--- src/rtl/bcd_display_scanner.sv ---
// Three-digit multiplexed seven-segment driver for a captured BCD sum and carry.
// Scans ones -> tens -> hundreds with optional leading-zero blanking and a non-BCD flag.
module bcd_display_scanner #(
  parameter int REFRESH_DIV = 1000,
  parameter int LZ_BLANK    = 1
) (
  input  logic       CLK,
  input  logic       RST_N,
  input  logic       LOAD,
  input  logic [7:0] SUM,
  input  logic       CARRY,
  output logic [6:0] SEG,
  output logic [2:0] AN,
  output logic       ERR
);

  localparam int CW = $clog2(REFRESH_DIV);
  localparam logic [CW-1:0] TC = CW'(REFRESH_DIV - 1);

  localparam logic [1:0] IDX_ONES = 2'd0;
  localparam logic [1:0] IDX_TENS = 2'd1;
  localparam logic [1:0] IDX_HUND = 2'd2;

  logic [CW-1:0] cnt_q, cnt_d;
  logic [1:0]    idx_q, idx_d;
  logic [8:0]    held_q, held_d;
  logic          err_q, err_d;
  logic [6:0]    seg_q, seg_d;
  logic [2:0]    an_q, an_d;

  function automatic logic [6:0] seg_of(input logic [3:0] n);
    case (n)
      4'd0:    seg_of = 7'h3F;
      4'd1:    seg_of = 7'h06;
      4'd2:    seg_of = 7'h5B;
      4'd3:    seg_of = 7'h4F;
      4'd4:    seg_of = 7'h66;
      4'd5:    seg_of = 7'h6D;
      4'd6:    seg_of = 7'h7D;
      4'd7:    seg_of = 7'h07;
      4'd8:    seg_of = 7'h7F;
      4'd9:    seg_of = 7'h6F;
      default: seg_of = 7'h40;
    endcase
  endfunction

  always_ff @(posedge CLK or negedge RST_N) begin
    if (!RST_N) begin
      cnt_q  <= '0;
      idx_q  <= IDX_ONES;
      held_q <= '0;
      err_q  <= 1'b0;
      seg_q  <= 7'h3F;
      an_q   <= 3'b001;
    end else begin
      cnt_q  <= cnt_d;
      idx_q  <= idx_d;
      held_q <= held_d;
      err_q  <= err_d;
      seg_q  <= seg_d;
      an_q   <= an_d;
    end
  end

  // Scan cadence is free-running; LOAD only touches the held value and ERR.
  always_comb begin
    cnt_d  = cnt_q + 1'b1;
    idx_d  = idx_q;
    held_d = held_q;
    err_d  = err_q;
    if (cnt_q == TC) begin
      cnt_d = '0;
      idx_d = (idx_q == IDX_HUND) ? IDX_ONES : idx_q + 2'd1;
    end
    if (LOAD) begin
      held_d = {CARRY, SUM};
      err_d  = (SUM[7:4] > 4'd9) || (SUM[3:0] > 4'd9);
    end
  end

  // Outputs follow the registered index and held value, one cycle behind them.
  always_comb begin
    seg_d = seg_of(held_q[3:0]);
    an_d  = 3'b001;
    case (idx_q)
      IDX_TENS: begin
        if ((LZ_BLANK != 0) && !held_q[8] && (held_q[7:4] == 4'd0)) begin
          seg_d = 7'h00;
          an_d  = 3'b000;
        end else begin
          seg_d = seg_of(held_q[7:4]);
          an_d  = 3'b010;
        end
      end
      IDX_HUND: begin
        if ((LZ_BLANK != 0) && !held_q[8]) begin
          seg_d = 7'h00;
          an_d  = 3'b000;
        end else begin
          seg_d = held_q[8] ? 7'h06 : 7'h3F;
          an_d  = 3'b100;
        end
      end
      default: ;
    endcase
  end

  assign SEG = seg_q;
  assign AN  = an_q;
  assign ERR = err_q;

endmodule

--- config.mk ---
export PLATFORM = ihp-sg13g2
export DESIGN_NAME = bcd_display_scanner
export DESIGN_NICKNAME = d
export VERILOG_FILES = /design/src/rtl/bcd_display_scanner.sv
export SDC_FILE = /design/constraint.sdc
export NUM_CORES = 1
export LEC_CHECK = 0
export BUFFER_PORTS_ARGS = -buffer_cell sg13g2_buf_4
export CAP_MARGIN = 20
export CORE_MARGIN = 25
export CORE_UTILIZATION = 51
export DETAILED_ROUTE_END_ITERATION = 6
export GPL_TIMING_DRIVEN = 0
export PLACE_DENSITY = 0.76
export SYNTH_ARGS = -nofsm -noshare
export SYNTH_HDL_FRONTEND = slang
export SYNTH_SLANG_ARGS = --single-unit
--- constraint.sdc ---
create_clock -name CLK -period 1 [get_ports CLK]
set_input_delay 0.15 -clock CLK [delete_from_list [all_inputs] [get_ports CLK]]
set_output_delay 0.15 -clock CLK [all_outputs]
set_load 0.1 [all_outputs]
==> results of run 1 <==
-- final cells by class --
| cell class | count | area (um2) | share of cell area |
|---|---|---|---|
| plain buffers | 8 | 58.1 | 0.0156 |
| clock buffers | 16 | 181 | 0.0489 |
| inverters | 17 | 92.5 | 0.0249 |
| multi-input cells | 117 | 1230 | 0.331 |
| flip-flops and latches | 32 | 1570 | 0.423 |
| repair buffers | 52 | 582 | 0.157 |
-- power by group through the flow --
stage | sequential (W) | clock (W) | combinational (W)
after floorplan | 0.00186 | 0 | 0.000290
after global placement | 0.00183 | 0 | 0.000444
after detailed placement | 0.00184 | 0 | 0.000471
after CTS | 0.00182 | 0.000730 | 0.000482
after global routing | 0.00183 | 0.000795 | 0.000531
final | 0.00183 | 0.000709 | 0.000495
-- critical path, cell delays in order, from the launching register on --
cell and delay, ps:
dfrbpq_1 210, buf_8 100, xor2_1 160, a21oi_1 110, o21ai_1 110, and4_1 180
-- cell families (layout without fill, tap and decap cells) --
kind of cell,count (synthesis),in the layout
and+or+nand+nor,57,57
AOI/OAI and AO/OA,42,42
DFF,32,32
buffers and inverters,29,93
xor gates and xnor gates,9,9
muxes,9,9
-- sequential cells by signal (all words and copies together) (netlist names) --
| signal | count |
|---|---|
| AN | 3 |
| ERR | 1 |
| SEG | 7 |
| cnt_q | 10 |
| held_q | 9 |
| idx_q | 2 |
-- through the flow --
stage	setup TNS (ps)	instance area, um2	setup slack (ps)	power [W]	utilization
6_report	0	3710	5.65	0.00303	0.682
4_1_cts	-105	3690	-26.1	0.00303	0.678
2_1_floorplan	-72.8	2990	-36.5	0.00215	-
3_3_place_gp	-129	3290	-64.3	0.00228	0.605
5_1_grt	-152	3710	-57.8	0.00316	0.682
3_5_place_dp	-294	3390	-103	0.00231	0.622
-- repair_timing --
item | CTS | global route
gates resized for setup | 8 | 11
pin swaps | 3 | 7
cloned | 0 | 0
endpoints found under the setup margin | 6 | 13
setup buffers | 13 | 5
-- placed cells by master (no fill, tap or decap), drive strengths merged, types with 4 or more instances in the layout --
master / instances
o21ai: 19
a221oi: 4
xnor2: 6
a21oi: 14
nand2: 15
nand3: 5
nor3: 6
and2: 4
mux2: 9
dfrbpq: 32
nand2b: 5
buf: 76
nor2: 10
inv: 17
a22oi: 4
-- how the worst max path moves through the flow --
| stage | endpoint | startpoint | slack [ps] | depth (start not counted) |
|---|---|---|---|---|
| after floorplan | idx_q[0] | cnt_q[0] | -40 | 6 |
| after global placement | idx_q[0] | cnt_q[0] | -60 | 6 |
| after detailed placement | SEG[1] | held_q[7] | -100 | 6 |
| after CTS | idx_q[0] | cnt_q[2] | -30 | 6 |
| after global routing | SEG[1] | held_q[1] | -60 | 5 |
| final | SEG[1] | held_q[1] | 6 | 5 |
-- layer usage --
layer,vias up,global-route usage,wire length (um)
Metal5,-,0,0
Metal2,649,0.119,2730
Metal4,0,0.00117,331
Metal3,60,0.0786,2420
Metal1,757,-,-
==> impl_metrics.yaml, run 1 <==
worst_setup_path:
  timing.rr.start: "held_q[1]"
  r2r_slack_ps: 6
  cp_data_arrival_time_ps: 1090
  critPathKind: "reg -> reg"
  worstPathMaxFanout: 8
  r2r_cells: 5
  cp-start-kind: "flop"
  cp-end-kind: "flop"
  cp.required_ps: 1090
  r2r-end: "SEG[1]"
finish:
  nets: 249
  layout-drive-gt1-share: 0.186
  instances_no_fill: 242
  fillers: 271
  n_antenna_cell: 0
  areaGrowthSynthToFinish_pct: 24.4
yosys:
  synth_commonest_cells: "dfrbpq_1 (32), o21ai_1 (19), inv_1 (17), nand2_1 (15), a21oi_1 (14)"
  synth_area_leader_cell: "dfrbpq_1"
  synth_compound_area_frac: 0.138
  synthSimpleGateAreaFrac: 0.167
  synthesis.nets: 190
  synth_cell_types: 25
  synthMuxAreaShare: 0.0547
  synth_top_area_share: 0.525
  synthesis.area_mm2: 0.00299
  synth_cells: 178
  yosysSeqAreaShare: 0.525
  synth_comb_area_leader: "simple AND/OR/NAND/NOR gates"
  ys_ff_latch: 32
  synth.area.top_cells: "dfrbpq_1 (52%), o21ai_1 (5.8%), mux2_1 (5.5%)"
  ys_warn_count: 1
  synthXorXnorAreaFrac: 0.0437
  avgSynthCellArea_um2: 16.8
  synth_most_common_cell: "dfrbpq_1"
  ys.flop_type: "dfrbpq_1"
place:
  place.gp.congestion: 0.509
  dp_hpwl_um: 3890
  port_buffers: 21
  dp.cells: 212
run_status:
  status: "completed"
die:
  core_area_mm2: 0.00545
  die_y_um: 127
  ios: 23
  die_area_mm2: 0.0160
  die_x_um: 127
  taps: 0
  rows: 19
  initial_core_util: 0.548
timing:
  post-route-min-period_ps: 994
  holdWs_ps: 94.9
  final_max_slew_viol_count: 0
  grt_setup_unrepaired: "yes"
  drv_fanout: 0
  slew_headroom: 0.910
  fmax_mhz: 1010
  period_share: 0.994
  finalClockSkew_ps: 7.12
  worstMarginPinSlew_ps: 225
  finalSetupViolCount: 0
  hold_viol: 0
clock_network:
  clockRootBuffer: "buf_4"
  cts_sinks: 32
  htree_levels: 3
  clk_latency_ps: 220
  clkTransAtPathRegs_ps: 40
  numCtsBuffers: 9
  cts_tree: "done"
  holdBufCountCts: 0
  cts_max_path_buffers: 2
power:
  power.density_mw_per_mm2: 816
  p_sw_w: 0.000657
  p_comb_frac: 0.163
  clkPwrFrac: 0.234
  p_int_w: 0.00237
  seqPwrFrac: 0.603
  max-vdd-ir-drop_v: 0.00768
  leakage_nw: 130
  swShare: 0.217
routing:
  drtIter0Drc: 117
  drc_errors: 0
  ant_nets: 0
  dr.pass1.iters: 4
  vias: 1466
  wl_um: 5480
  viasPerCell: 6.06
  wl_per_cell_um: 22.6
min_path:
  hold_path_depth: 3
  holdPathEnd: "held_q[2]"
  min_path_type: "in -> reg"
  min_from: "SUM[2]"
grt:
  grt_pass1_vias: 1457
  grt_pass1_wl_um: 8610
  grt_overflow: 0
  grt_usage: 0.0486
  grt_max_degree: 9
  antenna_found_initial: 0
flow_run:
  drv_cap: 0
No activity file was read; power rests on OpenSTA's default activity.
==> run 2: changes to the inputs <==
--- a/config.mk
+++ b/config.mk
@@ -8,10 +8,10 @@
 export BUFFER_PORTS_ARGS = -buffer_cell sg13g2_buf_4
 export CAP_MARGIN = 20
 export CORE_MARGIN = 25
-export CORE_UTILIZATION = 51
+export CORE_UTILIZATION = 60
 export DETAILED_ROUTE_END_ITERATION = 6
 export GPL_TIMING_DRIVEN = 0
-export PLACE_DENSITY = 0.76
+export PLACE_DENSITY = 0.85
 export SYNTH_ARGS = -nofsm -noshare
 export SYNTH_HDL_FRONTEND = slang
 export SYNTH_SLANG_ARGS = --single-unit
==> constraint.sdc (replaced) <==
create_clock -name CLK -period 1.25 [get_ports CLK]
set_input_delay 0.1875 -clock CLK [delete_from_list [all_inputs] [get_ports CLK]]
set_output_delay 0.1875 -clock CLK [all_outputs]
set_load 0.1 [all_outputs]
==> run 2 against run 1 <==
  * Core utilization up 5.7 points
  * Via count down 2.5%
  * Flip-flop and latch count unchanged
  * Setup slack better by 97 ps
  * Sequential power down 20%
  * Highest routed layer is now Metal5
==> impl_metrics.yaml, run 2 (synthesis results as in run 1) <==
timing:
  final_max_slew_viol_count: 0
  finalWorstSetupSlack_ps: 103
  drv_fanout: 0
  setup-tns-final_ps: 0
  fmax_mhz: 872
  post-route-min-period_ps: 1150
  grt_setup_unrepaired: "no"
  hold_viol: 0
  worstMarginPinSlew_ps: 228
  slew_headroom: 0.909
  finalClockSkew_ps: 5.72
  finalSetupViolCount: 0
  period_share: 0.918
clock_network:
  cts_max_path_buffers: 2
  cts_tree: "done"
  clk_latency_ps: 210
  clkTransAtPathRegs_ps: 40
  htree_levels: 3
  numCtsBuffers: 9
  holdBufCountCts: 0
  clockRootBuffer: "buf_4"
  cts_sinks: 32
die:
  die_area_mm2: 0.0145
  initial_core_util: 0.626
  ios: 23
  core_area_mm2: 0.00477
  die_y_um: 121
  die_x_um: 121
  taps: 0
  rows: 18
finish:
  layout-drive-gt1-share: 0.158
  stdcell_area_mm2: 0.00353
  layout_common_cells: "dfrbpq_1 (32), buf_4 (30), buf_1 (22)"
  utilization: 0.739
  regMostFlops: "cnt_q"
  n_antenna_cell: 0
  nets: 235
  fillers: 205
  largest_reg_flops: 10
  areaGrowthSynthToFinish_pct: 18.0
  final_common_cell: "dfrbpq_1"
routing:
  dr.pass1.iters: 4
  wl_metal3_um: 2380
  ant_nets: 0
  drtIter0Drc: 121
  wl_metal4_um: 251
  viasPerCell: 6.47
  vias: 1429
  routed.top_layer: "Metal5"
  metal2_length_um: 2560
  drc_errors: 0
  wl_um: 5210
  wl_per_cell_um: 23.6
min_path:
  min_path_type: "in -> reg"
  hold_path_depth: 3
worst_setup_path:
  r2r_cells: 6
  worstPathMaxFanout: 8
  cp.required_ps: 1340
  critPathKind: "reg -> reg"
  cp-end-kind: "flop"
  cp_data_arrival_time_ps: 1230
  cp-start-kind: "flop"
grt:
  antenna_found_initial: 0
  grt_pass1_vias: 1441
  grt_usage: 0.0532
  grt_max_degree: 9
  grt_overflow: 0
  grt_pass1_wl_um: 8470
place:
  place.gp.congestion: 0.520
  port_buffers: 21
  pre_cts_ws_ps: 118
  dp_hpwl_um: 4060
  placed_cell_area_mm2: 0.00339
power:
  max-vdd-ir-drop_v: 0.00680
  power.density_mw_per_mm2: 658
  leakage_nw: 102
run_status:
  status: "completed"
flow_run:
  drv_cap: 0
run 2: cell types whose count changed in the layout (fill, tap and decap cells not counted), moves of 2 or more:
| cell | change |
|---|---|
| buf_1 | -17 |
| dfrbpq_1 | +2 |
| buf_4 | -2 |
| buf_2 | -2 |
| dfrbpq_2 | -2 |
run 2: final timing paths:
kind	slack (ps)	end	start
max	100	SEG[1]	held_q[1]
max reg2reg	100	SEG[1]	held_q[1]
min	140	held_q[3]	SUM[3]
min in group asynchronous	290	cnt_q[9]	RST_N
max in group asynchronous	410	held_q[8]	RST_N
min reg2reg	280	cnt_q[1]	cnt_q[1]
run 2: area by class of cell:
class                   count  area (um2)  share of cell area
plain buffers              12         120              0.0340
clock buffers               9         131              0.0371
inverters                  17        92.5              0.0262
multi-input cells         117        1210               0.344
flip-flops and latches     32        1570               0.445
repair buffers             34         401               0.114
run 2: worst max-delay path, stage by stage (launching register included):
cell	delay, ps
dfrbpq_1	180
buf_1	90
buf_1	170
xor2_1	200
a21oi_1	100
o21ai_1	110
and4_1	180
run 2: through the flow:
stage                     instances  total power, W  hold WS [ps]
final                           221         0.00232           141
after global routing            221         0.00240           123
after CTS                       221         0.00233           133
after detailed placement        212         0.00185           271
after global placement          199         0.00182           268
after floorplan                 178         0.00172           257
run 2: where the power goes:
group	internal (W)	switching [W]
Combinational	0.000125	0.000254
Clock	0.000263	0.000219
Sequential	0.00143	0.0000251
run 2: repair_timing:
| item | 4_1_cts | 5_1_grt |
|---|---|---|
| setup endpoints to repair | 0 | 1 |
| gates resized for setup | 0 | 2 |
| setup buffers | 0 | 0 |
run 2: metal layers:
layer | up-vias | track usage
Metal4 | 2 | 0
Metal1 | 716 | -
Metal3 | 63 | 0.0845
Metal2 | 648 | 0.134
Metal5 | - | 0
==> run 3: changes to the inputs <==
--- a/config.mk
+++ b/config.mk
@@ -8,10 +8,10 @@
 export BUFFER_PORTS_ARGS = -buffer_cell sg13g2_buf_4
 export CAP_MARGIN = 20
 export CORE_MARGIN = 25
-export CORE_UTILIZATION = 60
+export CORE_UTILIZATION = 57
 export DETAILED_ROUTE_END_ITERATION = 6
 export GPL_TIMING_DRIVEN = 0
-export PLACE_DENSITY = 0.85
+export PLACE_DENSITY = 0.89
 export SYNTH_ARGS = -nofsm -noshare
 export SYNTH_HDL_FRONTEND = slang
 export SYNTH_SLANG_ARGS = --single-unit
==> constraint.sdc (replaced) <==
create_clock -name CLK -period 1.3 [get_ports CLK]
set_input_delay 0.195 -clock CLK [delete_from_list [all_inputs] [get_ports CLK]]
set_output_delay 0.195 -clock CLK [all_outputs]
set_load 0.1 [all_outputs]
==> run 3 against run 2 <==
  * Count of clock-buffer cells in the layout stayed put
  * Routed wire length is 7.9% higher
  * Cell count stayed put
  * Sequential share of layout area is 0.11 points higher
  * Setup slack better by 27 ps
  * Clock skew is 1.9 ps lower
  * Hold slack worse by 0.74 ps
  * Global-route usage is 0.24 points higher
  * Maximum frequency is 2.0% lower
==> impl_metrics.yaml, run 3 (synthesis results as in run 1) <==
grt:
  grt_max_degree: 9
  antenna_found_initial: 0
  grt_pass1_vias: 1405
  grt_usage: 0.0556
  grt_pass1_wl_um: 8880
  grt_overflow: 0
clock_network:
  htree_levels: 3
  numCtsBuffers: 9
  cts_resized: 0
  clkTransAtPathRegs_ps: 40
  clk_latency_ps: 220
  holdBufCountCts: 0
  cts_sinks: 32
  cts_tree: "done"
  cts_setup_buffers: 0
  cts_max_path_buffers: 2
  clockRootBuffer: "buf_4"
timing:
  fmax_mhz: 855
  final_max_slew_viol_count: 0
  hold_viol: 0
  setup-tns-final_ps: 0
  drv_fanout: 0
  slew_headroom: 0.906
  post-route-min-period_ps: 1170
  finalWorstSetupSlack_ps: 130
  period_share: 0.900
  finalSetupViolCount: 0
  finalClockSkew_ps: 3.82
  grt_setup_unrepaired: "no"
  worstMarginPinSlew_ps: 236
die:
  die_y_um: 122
  rows: 18
  core_area_mm2: 0.00487
  die_x_um: 122
  die_area_mm2: 0.0150
  initial_core_util: 0.614
  ios: 23
  taps: 0
worst_setup_path:
  critPathKind: "reg -> reg"
  worstPathMaxFanout: 8
  cp-start-kind: "flop"
  cp.required_ps: 1390
  cp_data_arrival_time_ps: 1260
  cp-end-kind: "flop"
power:
  clkPwrFrac: 0.208
  max-vdd-ir-drop_v: 0.00714
  seqPwrFrac: 0.628
  swShare: 0.216
  p_int_w: 0.00175
  leakage_nw: 109
  p_comb_frac: 0.164
  p_sw_w: 0.000482
  finalPower_w: 0.00223
  power.density_mw_per_mm2: 635
finish:
  n_antenna_cell: 0
  areaGrowthSynthToFinish_pct: 17.7
  nets: 235
  layout-drive-gt1-share: 0.149
  final_common_cell: "dfrbpq_1"
  largest_reg_flops: 10
  fillers: 216
  regMostFlops: "cnt_q"
  layout_common_cells: "dfrbpq_1 (32), buf_4 (30), buf_1 (23)"
routing:
  dr.pass1.iters: 4
  wl_per_cell_um: 25.4
  vias: 1414
  ant_nets: 0
  drtIter0Drc: 122
  viasPerCell: 6.40
  drc_errors: 0
  metal2_length_um: 2830
  wl_metal4_um: 326
  wl_um: 5610
  wl_metal3_um: 2450
place:
  pre_cts_ws_ps: 146
  place.gp.congestion: 0.485
  port_buffers: 21
  dp_hpwl_um: 4390
min_path:
  min_path_type: "in -> reg"
flow_run:
  drv_cap: 0
run_status:
  status: "completed"
run 3: cell types whose count changed in the layout (fill, tap and decap cells not counted):
| cell | previous run | this run |
|---|---|---|
| buf_1 | 22 | 23 |
| nor3_1 | 5 | 6 |
| buf_2 | 1 | 0 |
| nor3_2 | 1 | 0 |
run 3: cell type report:
class / count / area [um2] / share of cell area
sequential: 32 / 1570 / 0.446
multi-input combinational: 117 / 1210 / 0.343
timing repair buffer: 34 / 399 / 0.114
clock buffer: 9 / 131 / 0.0372
buffer: 12 / 120 / 0.0341
inverter: 17 / 92.5 / 0.0263
run 3: power groups by stage:
stage / Combinational [W] / Sequential, W / Clock (W)
2_1_floorplan: 0.000223 / 0.00143 / 0
3_3_place_gp: 0.000340 / 0.00141 / 0
3_5_place_dp: 0.000368 / 0.00141 / 0
4_1_cts: 0.000369 / 0.00140 / 0.000476
5_1_grt: 0.000393 / 0.00140 / 0.000514
6_report: 0.000366 / 0.00140 / 0.000465
run 3: final timing paths:
path,start,end,slack (ps),cells after the start
worst min-delay path,SUM[7],held_q[7],140,3
worst min register to register,cnt_q[1],cnt_q[1],280,1
worst max-delay path,held_q[1],SEG[1],130,6
min in group asynchronous,RST_N,SEG[5],320,2
worst max register to register,held_q[1],SEG[1],130,6
max in group asynchronous,RST_N,cnt_q[8],420,4
run 3: critical path, stage by stage, from the launching register on:
cell      delay (ps)
dfrbpq_1         170
buf_1             80
buf_1            190
xor2_1           210
a21oi_1          100
o21ai_1          110
and4_1           190
run 3: metrics by stage:
stage               utilization  cell area, um2  hold WS, ps  std cells
floorplan                     -            2990          257        178
global placement          0.676            3290          269        199
detailed placement        0.696            3390          275        212
CTS                       0.723            3520          131        221
global route              0.723            3520          128        221
finish                    0.723            3520          140        221
run 3: routing by layer:
metal / vias up / share of wire / track usage
Metal4: 0 / 0.058 / 0.00193
Metal3: 65 / 0.44 / 0.0785
Metal5: - / 0 / 0
Metal1: 713 / - / -
Metal2: 636 / 0.50 / 0.151
